### src/rtl/elevator_pkg.sv
// Shared types and helpers for the elevator car controller.
package elevator_pkg;

  typedef enum logic [1:0] {
    ST_IDLE      = 2'd0,
    ST_MOVE_UP   = 2'd1,
    ST_MOVE_DOWN = 2'd2,
    ST_DOOR_OPEN = 2'd3
  } state_e;

  localparam int DEF_NUM_FLOORS = 4;
  localparam logic [31:0] GROUND_FLOOR = 32'd1;

  // True when exactly one bit of v is set.
  function automatic logic is_one_hot(input logic [31:0] v);
    return (v != 32'd0) && ((v & (v - 32'd1)) == 32'd0);
  endfunction

endpackage

### src/rtl/elevator_tick_gen.sv
// Prescaler producing one tick every TICK_DIV clk cycles; clear restarts the count, hold freezes it.
module elevator_tick_gen #(
  parameter int TICK_DIV = 16777216
) (
  input  logic clk,
  input  logic rst,
  input  logic clear,
  input  logic hold,
  output logic tick
);

  localparam int PW = (TICK_DIV > 1) ? $clog2(TICK_DIV) : 1;

  logic [PW-1:0] cnt_q;
  logic [PW-1:0] cnt_d;
  logic          wrap_s;

  // tick must not depend on clear: the controller derives clear from tick.
  assign wrap_s = (cnt_q == PW'(TICK_DIV - 1));
  assign tick   = wrap_s && !hold;

  // Prescaler next value.
  always_comb begin
    cnt_d = cnt_q;
    if (clear) begin
      cnt_d = '0;
    end else if (hold) begin
      cnt_d = cnt_q;
    end else if (wrap_s) begin
      cnt_d = '0;
    end else begin
      cnt_d = cnt_q + PW'(1);
    end
  end

  // Prescaler register.
  always_ff @(posedge clk or posedge rst) begin
    if (rst) begin
      cnt_q <= '0;
    end else begin
      cnt_q <= cnt_d;
    end
  end

endmodule

### src/rtl/elevator_car_ctrl.sv
// Elevator car controller: accepts one-hot floor requests, travels, dwells with door open.
// Optional emergency stop input enabled by defining ELEVATOR_ESTOP_EN.
module elevator_car_ctrl
  import elevator_pkg::*;
#(
  parameter int NUM_FLOORS   = DEF_NUM_FLOORS,
  parameter int TICK_DIV     = 16777216,
  parameter int TRAVEL_TICKS = 1,
  parameter int DOOR_TICKS   = 2
) (
  input  logic                  clk,
  input  logic                  rst,
`ifdef ELEVATOR_ESTOP_EN
  input  logic                  estop,
`endif
  input  logic                  req_valid,
  input  logic [NUM_FLOORS-1:0] req_floor,
  output logic                  req_ready,
  output logic [NUM_FLOORS-1:0] cur_floor,
  output logic                  moving_up,
  output logic                  moving_down,
  output logic                  door_open,
  output logic                  arrived,
  output logic                  req_err,
  output logic                  busy
);

  localparam int MAX_TICKS = (TRAVEL_TICKS > DOOR_TICKS) ? TRAVEL_TICKS : DOOR_TICKS;
  localparam int CNT_W     = $clog2(MAX_TICKS + 1);
  localparam logic [NUM_FLOORS-1:0] GROUND = NUM_FLOORS'(GROUND_FLOOR);

  state_e                state_q, state_d;
  logic [NUM_FLOORS-1:0] cur_floor_q, cur_floor_d;
  logic [NUM_FLOORS-1:0] target_q, target_d;
  logic [CNT_W-1:0]      tick_cnt_q, tick_cnt_d;
  logic req_ready_q, req_ready_d;
  logic moving_up_q, moving_up_d;
  logic moving_down_q, moving_down_d;
  logic door_open_q, door_open_d;
  logic arrived_q, arrived_d;
  logic req_err_q, req_err_d;
  logic busy_q, busy_d;

  logic                  hold_s;
  logic                  tick_s;
  logic                  clear_s;
  logic                  transfer_s;
  logic                  travel_done_s;
  logic                  door_done_s;
  logic [NUM_FLOORS-1:0] floor_up_s;
  logic [NUM_FLOORS-1:0] floor_dn_s;

`ifdef ELEVATOR_ESTOP_EN
  assign hold_s = estop;
`else
  assign hold_s = 1'b0;
`endif

  elevator_tick_gen #(
    .TICK_DIV (TICK_DIV)
  ) u_tick_gen (
    .clk   (clk),
    .rst   (rst),
    .clear (clear_s),
    .hold  (hold_s),
    .tick  (tick_s)
  );

  assign transfer_s    = req_valid && req_ready_q && !hold_s;
  assign travel_done_s = tick_s && (tick_cnt_q == CNT_W'(TRAVEL_TICKS - 1));
  assign door_done_s   = tick_s && (tick_cnt_q == CNT_W'(DOOR_TICKS - 1));
  assign floor_up_s    = cur_floor_q << 1;
  assign floor_dn_s    = cur_floor_q >> 1;

  // Next-state, floor/target and tick-counter logic; door entry always restarts timing.
  always_comb begin
    state_d     = state_q;
    cur_floor_d = cur_floor_q;
    target_d    = target_q;
    tick_cnt_d  = tick_cnt_q;
    clear_s     = 1'b0;
    arrived_d   = 1'b0;
    req_err_d   = 1'b0;
    case (state_q)
      ST_IDLE: begin
        if (transfer_s) begin
          clear_s    = 1'b1;
          tick_cnt_d = '0;
          if (!is_one_hot(32'(req_floor))) begin
            req_err_d = 1'b1;
          end else if (req_floor == cur_floor_q) begin
            state_d   = ST_DOOR_OPEN;
            arrived_d = 1'b1;
          end else if (req_floor > cur_floor_q) begin
            state_d  = ST_MOVE_UP;
            target_d = req_floor;
          end else begin
            state_d  = ST_MOVE_DOWN;
            target_d = req_floor;
          end
        end else begin
          state_d = ST_IDLE;
        end
      end
      ST_MOVE_UP, ST_MOVE_DOWN: begin
        if (hold_s) begin
          state_d = state_q;
        end else if (travel_done_s) begin
          tick_cnt_d = '0;
          if ((state_q == ST_MOVE_UP) ? cur_floor_q[NUM_FLOORS-1] : cur_floor_q[0]) begin
            state_d = ST_DOOR_OPEN;
            clear_s = 1'b1;
          end else begin
            cur_floor_d = (state_q == ST_MOVE_UP) ? floor_up_s : floor_dn_s;
            if (cur_floor_d == target_q) begin
              state_d   = ST_DOOR_OPEN;
              clear_s   = 1'b1;
              arrived_d = 1'b1;
            end else begin
              state_d = state_q;
            end
          end
        end else if (tick_s) begin
          tick_cnt_d = tick_cnt_q + CNT_W'(1);
        end else begin
          tick_cnt_d = tick_cnt_q;
        end
      end
      ST_DOOR_OPEN: begin
        if (hold_s) begin
          state_d = ST_DOOR_OPEN;
        end else if (door_done_s) begin
          state_d    = ST_IDLE;
          tick_cnt_d = '0;
        end else if (tick_s) begin
          tick_cnt_d = tick_cnt_q + CNT_W'(1);
        end else begin
          tick_cnt_d = tick_cnt_q;
        end
      end
      default: begin
        state_d = ST_IDLE;
      end
    endcase
  end

  // Registered outputs derived from the next state.
  always_comb begin
    req_ready_d   = (state_d == ST_IDLE) && !hold_s;
    moving_up_d   = (state_d == ST_MOVE_UP) && !hold_s;
    moving_down_d = (state_d == ST_MOVE_DOWN) && !hold_s;
    door_open_d   = (state_d == ST_DOOR_OPEN);
    busy_d        = (state_d != ST_IDLE);
  end

  // State and output registers.
  always_ff @(posedge clk or posedge rst) begin
    if (rst) begin
      state_q       <= ST_IDLE;
      cur_floor_q   <= GROUND;
      target_q      <= '0;
      tick_cnt_q    <= '0;
      req_ready_q   <= 1'b1;
      moving_up_q   <= 1'b0;
      moving_down_q <= 1'b0;
      door_open_q   <= 1'b0;
      arrived_q     <= 1'b0;
      req_err_q     <= 1'b0;
      busy_q        <= 1'b0;
    end else begin
      state_q       <= state_d;
      cur_floor_q   <= cur_floor_d;
      target_q      <= target_d;
      tick_cnt_q    <= tick_cnt_d;
      req_ready_q   <= req_ready_d;
      moving_up_q   <= moving_up_d;
      moving_down_q <= moving_down_d;
      door_open_q   <= door_open_d;
      arrived_q     <= arrived_d;
      req_err_q     <= req_err_d;
      busy_q        <= busy_d;
    end
  end

  assign req_ready   = req_ready_q;
  assign cur_floor   = cur_floor_q;
  assign moving_up   = moving_up_q;
  assign moving_down = moving_down_q;
  assign door_open   = door_open_q;
  assign arrived     = arrived_q;
  assign req_err     = req_err_q;
  assign busy        = busy_q;

endmodule

### config.mk
export PLATFORM = asap7
export DESIGN_NAME = elevator_car_ctrl
export DESIGN_NICKNAME = d
export VERILOG_FILES = /design/src/rtl/elevator_pkg.sv /design/src/rtl/elevator_tick_gen.sv /design/src/rtl/elevator_car_ctrl.sv
export SDC_FILE = /design/constraint.sdc
export NUM_CORES = 1
export LEC_CHECK = 0
export ABC_AREA = 1
export BUFFER_PORTS_ARGS = -buffer_cell BUFx2_ASAP7_75t_R
export CORE_ASPECT_RATIO = 1.75
export CORE_MARGIN = 2.5
export CORE_UTILIZATION = 66
export CORNER = BC
export DETAILED_ROUTE_END_ITERATION = 10
export PLACE_DENSITY = 0.89
export SLEW_MARGIN = 40
export SYNTH_ARGS = -nofsm -noshare
export SYNTH_HDL_FRONTEND = slang
export SYNTH_SLANG_ARGS = --single-unit
### constraint.sdc
# times in ps, capacitances in fF
create_clock -name clk -period 330 [get_ports clk]
set_input_delay 49.5 -clock clk [delete_from_list [all_inputs] [get_ports clk]]
set_output_delay 49.5 -clock clk [all_outputs]
set_load 2 [all_outputs]
Word level (Yosys, flattened, before mapping) --
Cells that the tools add are included.
Storage, ports and cells: output and inout port bits 11, input bits 7, logic and storage cells 75, register bits after elaboration 43
Cells by class: bitwise gates (word level) 3, reduce and logical (&&, ||, !) cells 13, mux-type cells 32, equal/unequal tests 11, magnitude comparators 1, add/subtract/negate cells 3
Operators by type and width (number):
- $mux 24 | 2
- $and 4x32->32 | 1
- $logic_not 32->1 | 1
- $add 24x1->24 const B | 1
- $eq 24x24->1 const B | 1
- $mux 2 | 12
- $mux 1 | 13
- $pmux 2 s3 | 2
- $eq 2x2->1 const B | 4
- $eq 4x4->1 | 2
- $eq 2x1->1 const B | 3
- $logic_not 2->1 | 3
- $sub 4x1->5 const B | 1
- $gt 4x4->1 | 1
- $logic_and 1x1->1 | 4
- $mux 4 | 1
- $pmux 1 s2 | 2
- $reduce_and 4->1 | 1
- $reduce_bool 4->1 | 1
- $reduce_and 3->1 | 1
- $add 2x1->2 const B | 1
- $ne 2x2->1 const B | 1
- $not 1->1 | 2
- $reduce_bool 2->1 | 1
- $reduce_or 2->1 | 1

Longest topological paths before layout --
Gate-level depths: netlist of the first run.
word-level depth 8, gate-level depth with buffers 12

Hierarchy --
A second synthesis of the first run with hierarchy kept.
Unflattened totals: cell total of the unflattened synthesis 352, area, all modules 44.819 um^2
Modules (own cells, without submodules):
- elevator_car_ctrl | area each 22.497 um^2, times used 1, cells each 183
- elevator_tick_gen | area each 22.322 um^2, times used 1, cells each 169

Worst setup path before layout of the first run --
No wires, ideal clock.
kind register -> register, start point register state_q[0], end point register u_tick_gen.cnt_q[10], required time 315.2 ps, buffers on the path 2, clock period less this slack 235.1 ps, stages on the path, launching flop included 12, setup time 14.8 ps, arrival 220.2 ps, slack 94.9 ps, cells stage by stage DFFASRHQNx1 -> BUFx12f -> INVx11 -> NAND2x2 -> NOR2x2 -> XOR2x1 -> NAND2x2 -> OAI21x1 -> NAND2x1 -> OAI21x1 -> BUFx12f -> NOR2x2
Between the ends: cells in the longest elaborated chain, start to end 8, elaborated cells between the ends (all ways) 12
Ends and longest elaborated chain:
- start, declared | line elevator_car_ctrl.sv:32 | state_e state_q, state_d;
- start signal, assigned | line elevator_car_ctrl.sv:171 | state_q <= state_d;
- $eq 2x1->1 | line elevator_car_ctrl.sv:84, elevator_car_ctrl.sv:110, elevator_car_ctrl.sv:114
- $mux 4 | line elevator_car_ctrl.sv:114 | cur_floor_d = (state_q == ST_MOVE_UP) ? floor_up_s : floor_dn_s;
- $eq 4x4->1 | line elevator_car_ctrl.sv:115 | if (cur_floor_d == target_q) begin
- $mux 1 | line elevator_car_ctrl.sv:115
- $mux 1 | line elevator_car_ctrl.sv:110 | if ((state_q == ST_MOVE_UP) ? cur_floor_q[NUM_FLOORS-1] : cur_floor_q[0]) begin
- $mux 1 | line elevator_car_ctrl.sv:108 | end else if (travel_done_s) begin
- $pmux 1 s2 (*) | line elevator_car_ctrl.sv:84 | case (state_q)
- $mux 24 (*) | line elevator_tick_gen.sv:25 | if (clear) begin
- named net u_tick_gen.cnt_d[10] | line elevator_tick_gen.sv:15 | logic [PW-1:0] cnt_d;
- end signal, assigned | line elevator_tick_gen.sv:41 | cnt_q <= cnt_d;
- end, declared | line elevator_tick_gen.sv:14 | logic [PW-1:0] cnt_q;
Mark *: on every way through the listed nets, which the timed path passes. The rest lies on a longest branch. A chain may end at the register's enable or synchronous reset.

Worst setup path in the final report of the first run --
start point register state_q[0], end point register u_tick_gen.cnt_q[7]
The elaborated chain is that of the path after synthesis.

==> run metrics, run 1 <==
status complete, no violations; Die Y 16.0 um; number of diodes 0; static leakage 26.6 nW; crit path DAT 302 ps; setup bufs post-CTS 0; Area contributors post-synth DFFASRHQNx1 (36%), NOR2x2 (8.0%), NOR2x1 (7.7%); Slew Viols, Final 0; gp weighted congestion 0.577; Yosys Warn Count 1; setup violators final 0; Pwr Density 4510 nW/um2; period utilisation layout 83.4%; CTS sink cnt 43; Peak Freq 3.63 GHz; crit end category flop; CTS tree done; Slew @ Worst Pin 91.1 ps; CTS resizes 0; Vias/cell 5.76; # DRC 0; ratio of cells with drive above 1 in the final layout 27.9%; Row Count 39; Synth Flop Type DFFASRHQNx1; normalized max-slew margin 71.5%; Avg Inst Size Synth 0.148 um2; clock tree buffer depth 2; most common cell in the netlist DFFASRHQNx1; H-tree levels 2; clock-pin slew on the worst setup and hold paths 28 ps; area fraction of the dominant cell type after synthesis 35.8%; # IOs 18; first-pass GRT wire length 1190 um; Layout area overhead 10.8%; port bufs 17; VDD IR max 1.68 mV; area of the mapped netlist 45.5 um2; Total GRT Usage 5.03%; core area 65.4 um2; Die X 11.3 um; final setup margin 54.7 ps; drt total wl 709 um; M3 Wirelength 449 um; Final ANT Viol Nets 0; critical path class flop to flop; Unique masters post-synth 34; Max Cap Viol 0; total die area 180 um2; HP Class input port to flop; leading area contributor after synthesis DFFASRHQNx1; pre-CTS WS 63.1 ps; vias in the first global route 2,603; Post-Syn Instances 308; M4 routed WL 43 um; hold buffers post-CTS 0; DRT iter0 DRCs 59; asr flop ratio synth 100%; CP Launch Type flop; Post-Route Setup TNS 0 ps; largest net degree at the start of global routing 44; Vias 2,573; WP data required 356 ps; CP max FO 24; grt ovf 0; Final min period 275 ps; post-DP HPWL 593 um; Worst-Skew Late Latency 40 ps; CTS Root Cell BUFx2; post-layout util 77.1%; drt wl/cell 1.59 um; RSZ-0062 raised after global routing false; Initial Util 69.6%; Inserted Clock Buffers 5; M2 WL 194 um; register area share after synthesis 35.8%; final net count 376; drt pass-1 iters 3; final hold violations 0; post-synthesis register bit count 43; Final Skew 4.11 ps; most frequent cells after synthesis DFFASRHQNx1 (43), NOR2x1 (40), INVx1 (37)
## flip-flops by register name (all words and copies together) (netlist names), 2 cells and up
register	count
target_q	4
tick_cnt_q	2
cur_floor	4
u_tick_gen.cnt_q	24
state_q	2
## critical path, cell delays in order, from the launching register on
cell and delay (ps):
DFFASRHQNx1 83, INVx11 15, NAND2x2 22, NOR2x2 14, XOR2x1 22, NAND2x2 13, OAI21x1 14, NAND2x1 15
OAI21x1 9, BUFx6f 32, NOR2x2 11
## through the flow
stage | instances | power [mW] | area (um2) | hold slack (ps)
after floorplan | 350 | 0.140 | 47.4 | 50.5
final | 447 | 0.227 | 50.4 | 26.1
after global routing | 447 | 0.235 | 50.4 | 22.5
after detailed placement | 440 | 0.145 | 49.9 | 52.2
after CTS | 447 | 0.229 | 50.4 | 24.9
after global placement | 440 | 0.144 | 49.9 | 51.9
## report_power, final
part           total (mW)  switching [mW]  leakage, nW  internal (mW)
Combinational      0.0200          0.0147         21.7        0.00527
Sequential          0.121               0         4.63          0.121
Clock              0.0863          0.0602        0.310         0.0261
## worst paths after layout
path                                 startpoint              endpoint  slack, ps  depth (start not counted)
max                                  state_q[0]   u_tick_gen.cnt_q[7]         55                         10
min                                   req_valid               req_err         26                          2
max reg2reg                          state_q[0]   u_tick_gen.cnt_q[7]         55                         10
min reg2reg                u_tick_gen.cnt_q[23]  u_tick_gen.cnt_q[23]         52                          3
max in group asynchronous                   rst             req_ready        268                          3
min in group asynchronous                   rst            state_q[0]         29                          3
## final cells by class
cell class / count / area (um2)
Tie cell: 43 / 1.88
Clock buffer: 6 / 0.437
Timing Repair Buffer: 21 / 1.71
Clock inverter: 1 / 0.0729
Fill cell: 347 / 15.0
Tap cell: 78 / 2.27
Multi-Input combinational cell: 211 / 25.5
Inverter: 44 / 2.25
Sequential cell: 43 / 16.3
## layer usage
layer | vias up | global-route usage [%] | part of all wire [%]
M6 | 0 | 0 | 0
M4 | 24 | 1.56 | 6.1
M5 | 0 | 1.71 | 3.1
M7 | - | 0 | 0
M1 | 1027 | - | -
M2 | 1437 | 7.87 | 27
M3 | 85 | 12.7 | 63
## cell families (layout without fill, tap and decap cells)
family / Yosys count / in the layout / synth area share (%)
AND/OR/NAND/NOR: 135 / 135 / 34.5
other: 1 / 43 / 0.0961
flip-flops: 43 / 43 / 35.8
AO/OA/AOI/OAI: 50 / 50 / 12.4
adder cells (fa/ha/maj): 1 / 1 / 0.288
XOR/XNOR: 25 / 25 / 8.87
buffers and inverters: 53 / 72 / 8.07
## placed cells by master (no fill, tap or decap), types with 3 or more instances in the layout
master	netlist	layout
XOR2x2	11	11
OA21x2	3	3
NAND3x1	13	13
BUFx2	4	23
XNOR2x2	12	12
NOR2x1	40	40
AND3x1	3	3
INVx2	4	4
NAND2x1	33	33
NAND2x2	5	5
INVx1	37	37
DFFASRHQNx1	43	43
NOR3x1	4	4
NOR2x2	25	25
OAI21x1	24	24
AOI21x1	12	12
TIEHIx1	1	43
AO21x1	8	8
Note: power is estimated with default switching activity, not from simulation.
==> run 2, diff against run 1 <==
Settings changed: CORE_UTILIZATION 66 to 56, PLACE_DENSITY 0.89 to 0.81.
Clock period 330 ps to 250 ps, I/O delays scaled along.
==> run 2 against run 1 <==
Effect of this change: via count grew 0.78%; sequential share of layout area shrank 0.94 points; sequential cell count is the same; die area grew 11%; power grew 58%; count of clock-buffer cells in the layout grew 1; critical path type unchanged; critical endpoint is now u_tick_gen.cnt_q[15].
==> run metrics, run 2 (synthesized netlist as in run 1, its figures left out) <==
status complete, no violations; gp weighted congestion 0.580; Die X 11.8 um; drt pass-1 iters 4; R2R Path Start state_q[0]; setup violators final 0; grt ovf 0; Layout area overhead 14.1%; first-pass GRT wire length 1250 um; hold buffers post-CTS 0; Peak Freq 4.13 GHz; final hold violations 0; largest net degree at the start of global routing 20; Row Count 43; Pwr Density 6930 nW/um2; Max Cap Viol 0; RSZ-0062 raised after global routing false; drt wl/cell 1.57 um; clock-pin slew on the worst setup and hold paths 17 ps; H-tree levels 2; clock tree buffer depth 2; max FFs per register 24; final net count 385; CTS sink cnt 43; post-DP HPWL 633 um; M2 Use GR 7.29%; Biggest register u_tick_gen.cnt_q; Power, Total 0.360 mW; crit end category flop; Final min period 242 ps; Internal 0.261 mW; M4 routed WL 30 um; Clk network pwr share 47.9%; CP max FO 14; Comb power frac 7.5%; switching share of power 27.6%; most frequent cells in the layout DFFASRHQNx1 (43), TIEHIx1 (43), NOR2x1 (40); Final Skew 2.40 ps; Vias 2,593; Hold EP req_err; # IOs 18; Psw 0.0991 mW; Slew Viols, Final 0; static leakage 28.3 nW; crit path DAT 271 ps; Final ANT Viol Nets 0; critical path class flop to flop; ratio of cells with drive above 1 in the final layout 29.6%; Seq pwr share 44.6%; Initial Util 58.1%; CP Launch Type flop; WP data required 279 ps; M3 Wirelength 475 um; normalized max-slew margin 60.4%; pre-CTS WS 7.81 ps; grt M3 use 12.8%; port bufs 17; vias in the first global route 2,698; CTS Root Cell BUFx4; Slew @ Worst Pin 127 ps; M2 WL 196 um; Inserted Clock Buffers 5; Total GRT Usage 4.87%; Post-Route Setup TNS 0 ps; HP Class input port to flop; DRT iter0 DRCs 44; Worst-Skew Late Latency 42 ps; # DRC 0; Hold Path Cell Cnt 2; M4 usage 1.23%; Vias/cell 5.59; hold slack 12.8 ps; CTS tree done; total die area 200 um2; internal reg-to-reg setup slack 8 ps; period utilisation layout 96.8%; VDD IR max 3.52 mV; number of diodes 0; Reg2Reg Depth 11; CP startpoint state_q[0]; final setup margin 7.91 ps; drt total wl 730 um; Top Usage Layer GRT M3; Die Y 16.9 um; reg2reg end u_tick_gen.cnt_q[15]; Hold Crit Start req_valid; core area 78.4 um2
-- run 2: critical path, stage by stage, from the launching register on --
cell and delay, ps:
DFFASRHQNx1 44, BUFx6f 21, INVx11 10, NAND2x2 18, NOR2x2 13, XOR2x1 22, NAND2x2 11, OAI21x1 14
NAND2x1 14, OAI21x1 12, BUFx10 26, NOR2x2 9
-- run 2: power by group through the flow --
stage / clock network [mW] / logic (mW) / registers [mW]
after floorplan: 0 / 0.0198 / 0.165
after global placement: 0 / 0.0265 / 0.165
after detailed placement: 0 / 0.0268 / 0.165
after CTS: 0.176 / 0.0268 / 0.160
after global routing: 0.185 / 0.0289 / 0.160
final: 0.173 / 0.0269 / 0.160
-- run 2: how the worst max path moves through the flow --
stage	endpoint	slack (ps)	depth (start not counted)
detailed placement	u_tick_gen.cnt_q[1]	8	11
global placement	u_tick_gen.cnt_q[2]	11	9
global route	u_tick_gen.cnt_q[9]	0.9	11
finish	u_tick_gen.cnt_q[15]	8	11
floorplan	u_tick_gen.cnt_q[10]	15	11
CTS	u_tick_gen.cnt_q[1]	5	11
-- run 2: per-layer routing --
metal  part of all wire (%)  up-vias
M1                        -     1044
M2                       27     1433
M3                       65       91
M4                      4.1       25
M5                      3.7        0
M6                        0        0
M7                        0        -
-- run 2: area by class of cell --
class / instances / area, um2
Sequential cell: 43 / 16.3
Fill cell: 413 / 26.4
Multi-Input combinational cell: 211 / 25.5
Tap cell: 86 / 2.51
Inverter: 44 / 2.25
Timing Repair Buffer: 30 / 2.58
Tie cell: 43 / 1.88
Clock buffer: 7 / 0.919
-- run 2: repair_timing --
action	4_1_cts	5_1_grt
endpoints found under the setup margin	0	20
setup buffers	0	3
gates resized for setup	0	2
-- run 2: stage by stage --
| stage | util [%] | instances | instance area [um2] |
|---|---|---|---|
| 2_1_floorplan | - | 350 | 47.4 |
| 3_3_place_gp | 64.7 | 454 | 50.7 |
| 3_5_place_dp | 64.7 | 454 | 50.7 |
| 4_1_cts | 65.8 | 461 | 51.6 |
| 5_1_grt | 66.3 | 464 | 51.9 |
| 6_report | 66.3 | 464 | 51.9 |
==> run 3, diff against run 2 <==
Settings changed: SETUP_SLACK_MARGIN set to 10.0.
==> run 3 against run 2 <==
Effect of this change: register-to-register slack better by 6 ps; critical path depth unchanged; sequential cell count is the same; power is essentially flat; wire length rose by 6.0%; maximum frequency rose by 2.5%; largest power group unchanged; global-route usage about the same; critical path type unchanged; non-clock buffer count grew 21; combinational power hardly changed; critical endpoint is now u_tick_gen.cnt_q[23].
==> run metrics, run 3 (synthesized netlist as in run 1, its figures left out) <==
Post-Route Setup TNS 0 ps; number of diodes 0; Slew @ Worst Pin 125 ps; Row Count 43; Psw 0.0991 mW; CTS Root Cell BUFx4; M2 WL 211 um; vias in the first global route 2,694; placed cell area 50.7 um2; CP Launch Type flop; Inserted Clock Buffers 5; clock-pin slew on the worst setup and hold paths 17 ps; Die X 11.8 um; critical path class flop to flop; switching share of power 27.5%; largest net degree at the start of global routing 20; CP max stage cell DFFASRHQNx1; final hold violations 0; CTS sink cnt 43; Worst-Skew Late Latency 42 ps; Final Skew 2.46 ps; DRT iter0 DRCs 37; HP Class input port to flop; WP data required 279 ps; Final ANT Viol Nets 0; R2R Path Start state_q[1]; Final Instance Area 54.3 um2; Seq pwr share 44.6%; first-pass GRT wire length 1250 um; period utilisation layout 94.4%; CP cell instances INVx5 -> OAI21x1 -> INVx1 -> OAI21x1 -> NAND2x1 -> NAND2x1 -> OAI21x1 -> NAND2x1 -> OAI21x1 -> BUFx4f -> NOR2x1; final net count 406; core area 78.4 um2; RSZ-0062 raised after global routing true; hold buffers post-CTS 0; Peak Freq 4.24 GHz; most frequent cells in the layout DFFASRHQNx1 (43), TIEHIx1 (43), NOR2x1 (39); ratio of cells with drive above 1 in the final layout 34.1%; Buf/Inv on CP 3; crit end category flop; CTS tree done; Total GRT Usage 4.88%; M4 routed WL 35 um; M3 Wirelength 498 um; pre-CTS WS 7.81 ps; status complete, no violations; reg2reg end u_tick_gen.cnt_q[23]; post-DP HPWL 633 um; final setup margin 13.9 ps; grt ovf 0; Max Cap Viol 0; drt total wl 774 um; Slew Viols, Final 0; Vias 2,698; total die area 200 um2; cell count after placement 454; port bufs 17; Biggest register u_tick_gen.cnt_q; # DRC 0; Die Y 16.9 um; Hold Path Cell Cnt 2; drt pass-1 iters 4; Clk network pwr share 47.9%; internal reg-to-reg setup slack 14 ps; static leakage 31.8 nW; Comb power frac 7.5%; gp weighted congestion 0.580; clock tree buffer depth 2; setup violators final 0; CP max FO 7; Hold EP req_err; Initial Util 58.1%; drt wl/cell 1.60 um; CP dominant cell by count OAI21x1; post-layout util 69.3%; Reg2Reg Depth 11; normalized max-slew margin 60.9%; # IOs 18; Internal 0.261 mW; Layout area overhead 19.3%; critical path's largest stage delay 63 ps; Vias/cell 5.56; fin cells 485; CP top delay family flip-flops; crit path DAT 265 ps; Final min period 236 ps; VDD IR max 3.54 mV; H-tree levels 2; Pwr Density 6620 nW/um2; max FFs per register 24; Hold Crit Start req_valid
## run 3: cell count changes in the layout (fill, tap and decap cells not counted)
cell     previous run  this run
NOR2x2             25        26
BUFx3              10        27
NAND3x2             2         4
NOR2x1             40        39
NAND3x1            13        11
BUFx6f              1         5
## run 3: final cells by class
class	count	area [um2]
clock buffers	7	0.919
fillers	389	24.0
inverters	44	2.25
multi-input cells	211	25.8
flip-flops and latches	43	16.3
well taps	86	2.51
tie cells	43	1.88
repair buffers	51	4.65
## run 3: layer usage
layer,vias to the layer above,global-route usage [%],part of all wire (%)
M1,1084,-,-
M2,1492,7.31,27
M3,98,12.8,64
M4,24,1.23,4.5
M5,0,1.81,3.6
M6,0,0,0
M7,-,0,0
## run 3: timing repair
item	CTS	global route
resized for setup	2	6
gates cloned	0	1
endpoints found under the setup margin	12	24
pin swaps	0	9
setup buffers	0	23
## run 3: worst max-delay path by stage
| stage | startpoint | to | slack [ps] | cells past startpoint |
|---|---|---|---|---|
| after floorplan | state_q[0] | u_tick_gen.cnt_q[10] | 15 | 11 |
| after global placement | u_tick_gen.cnt_q[0] | u_tick_gen.cnt_q[2] | 11 | 9 |
| after detailed placement | state_q[0] | u_tick_gen.cnt_q[1] | 8 | 11 |
| after CTS | state_q[0] | u_tick_gen.cnt_q[1] | 9 | 11 |
| after global routing | state_q[1] | u_tick_gen.cnt_q[9] | 5 | 11 |
| final | state_q[1] | u_tick_gen.cnt_q[23] | 14 | 11 |
## run 3: power by group through the flow
| stage | clock [mW] | sequential (mW) | combinational, mW |
|---|---|---|---|
| finish | 0.172 | 0.160 | 0.0270 |
| global route | 0.185 | 0.160 | 0.0289 |
| CTS | 0.176 | 0.160 | 0.0268 |
| detailed placement | 0 | 0.165 | 0.0268 |
| global placement | 0 | 0.165 | 0.0265 |
| floorplan | 0 | 0.165 | 0.0198 |
## run 3: metrics by stage
stage	hold WS, ps	power (mW)
finish	12.8	0.360
detailed placement	52.1	0.192
global placement	51.8	0.192
CTS	12.0	0.364
floorplan	40.4	0.185
global route	10.4	0.374
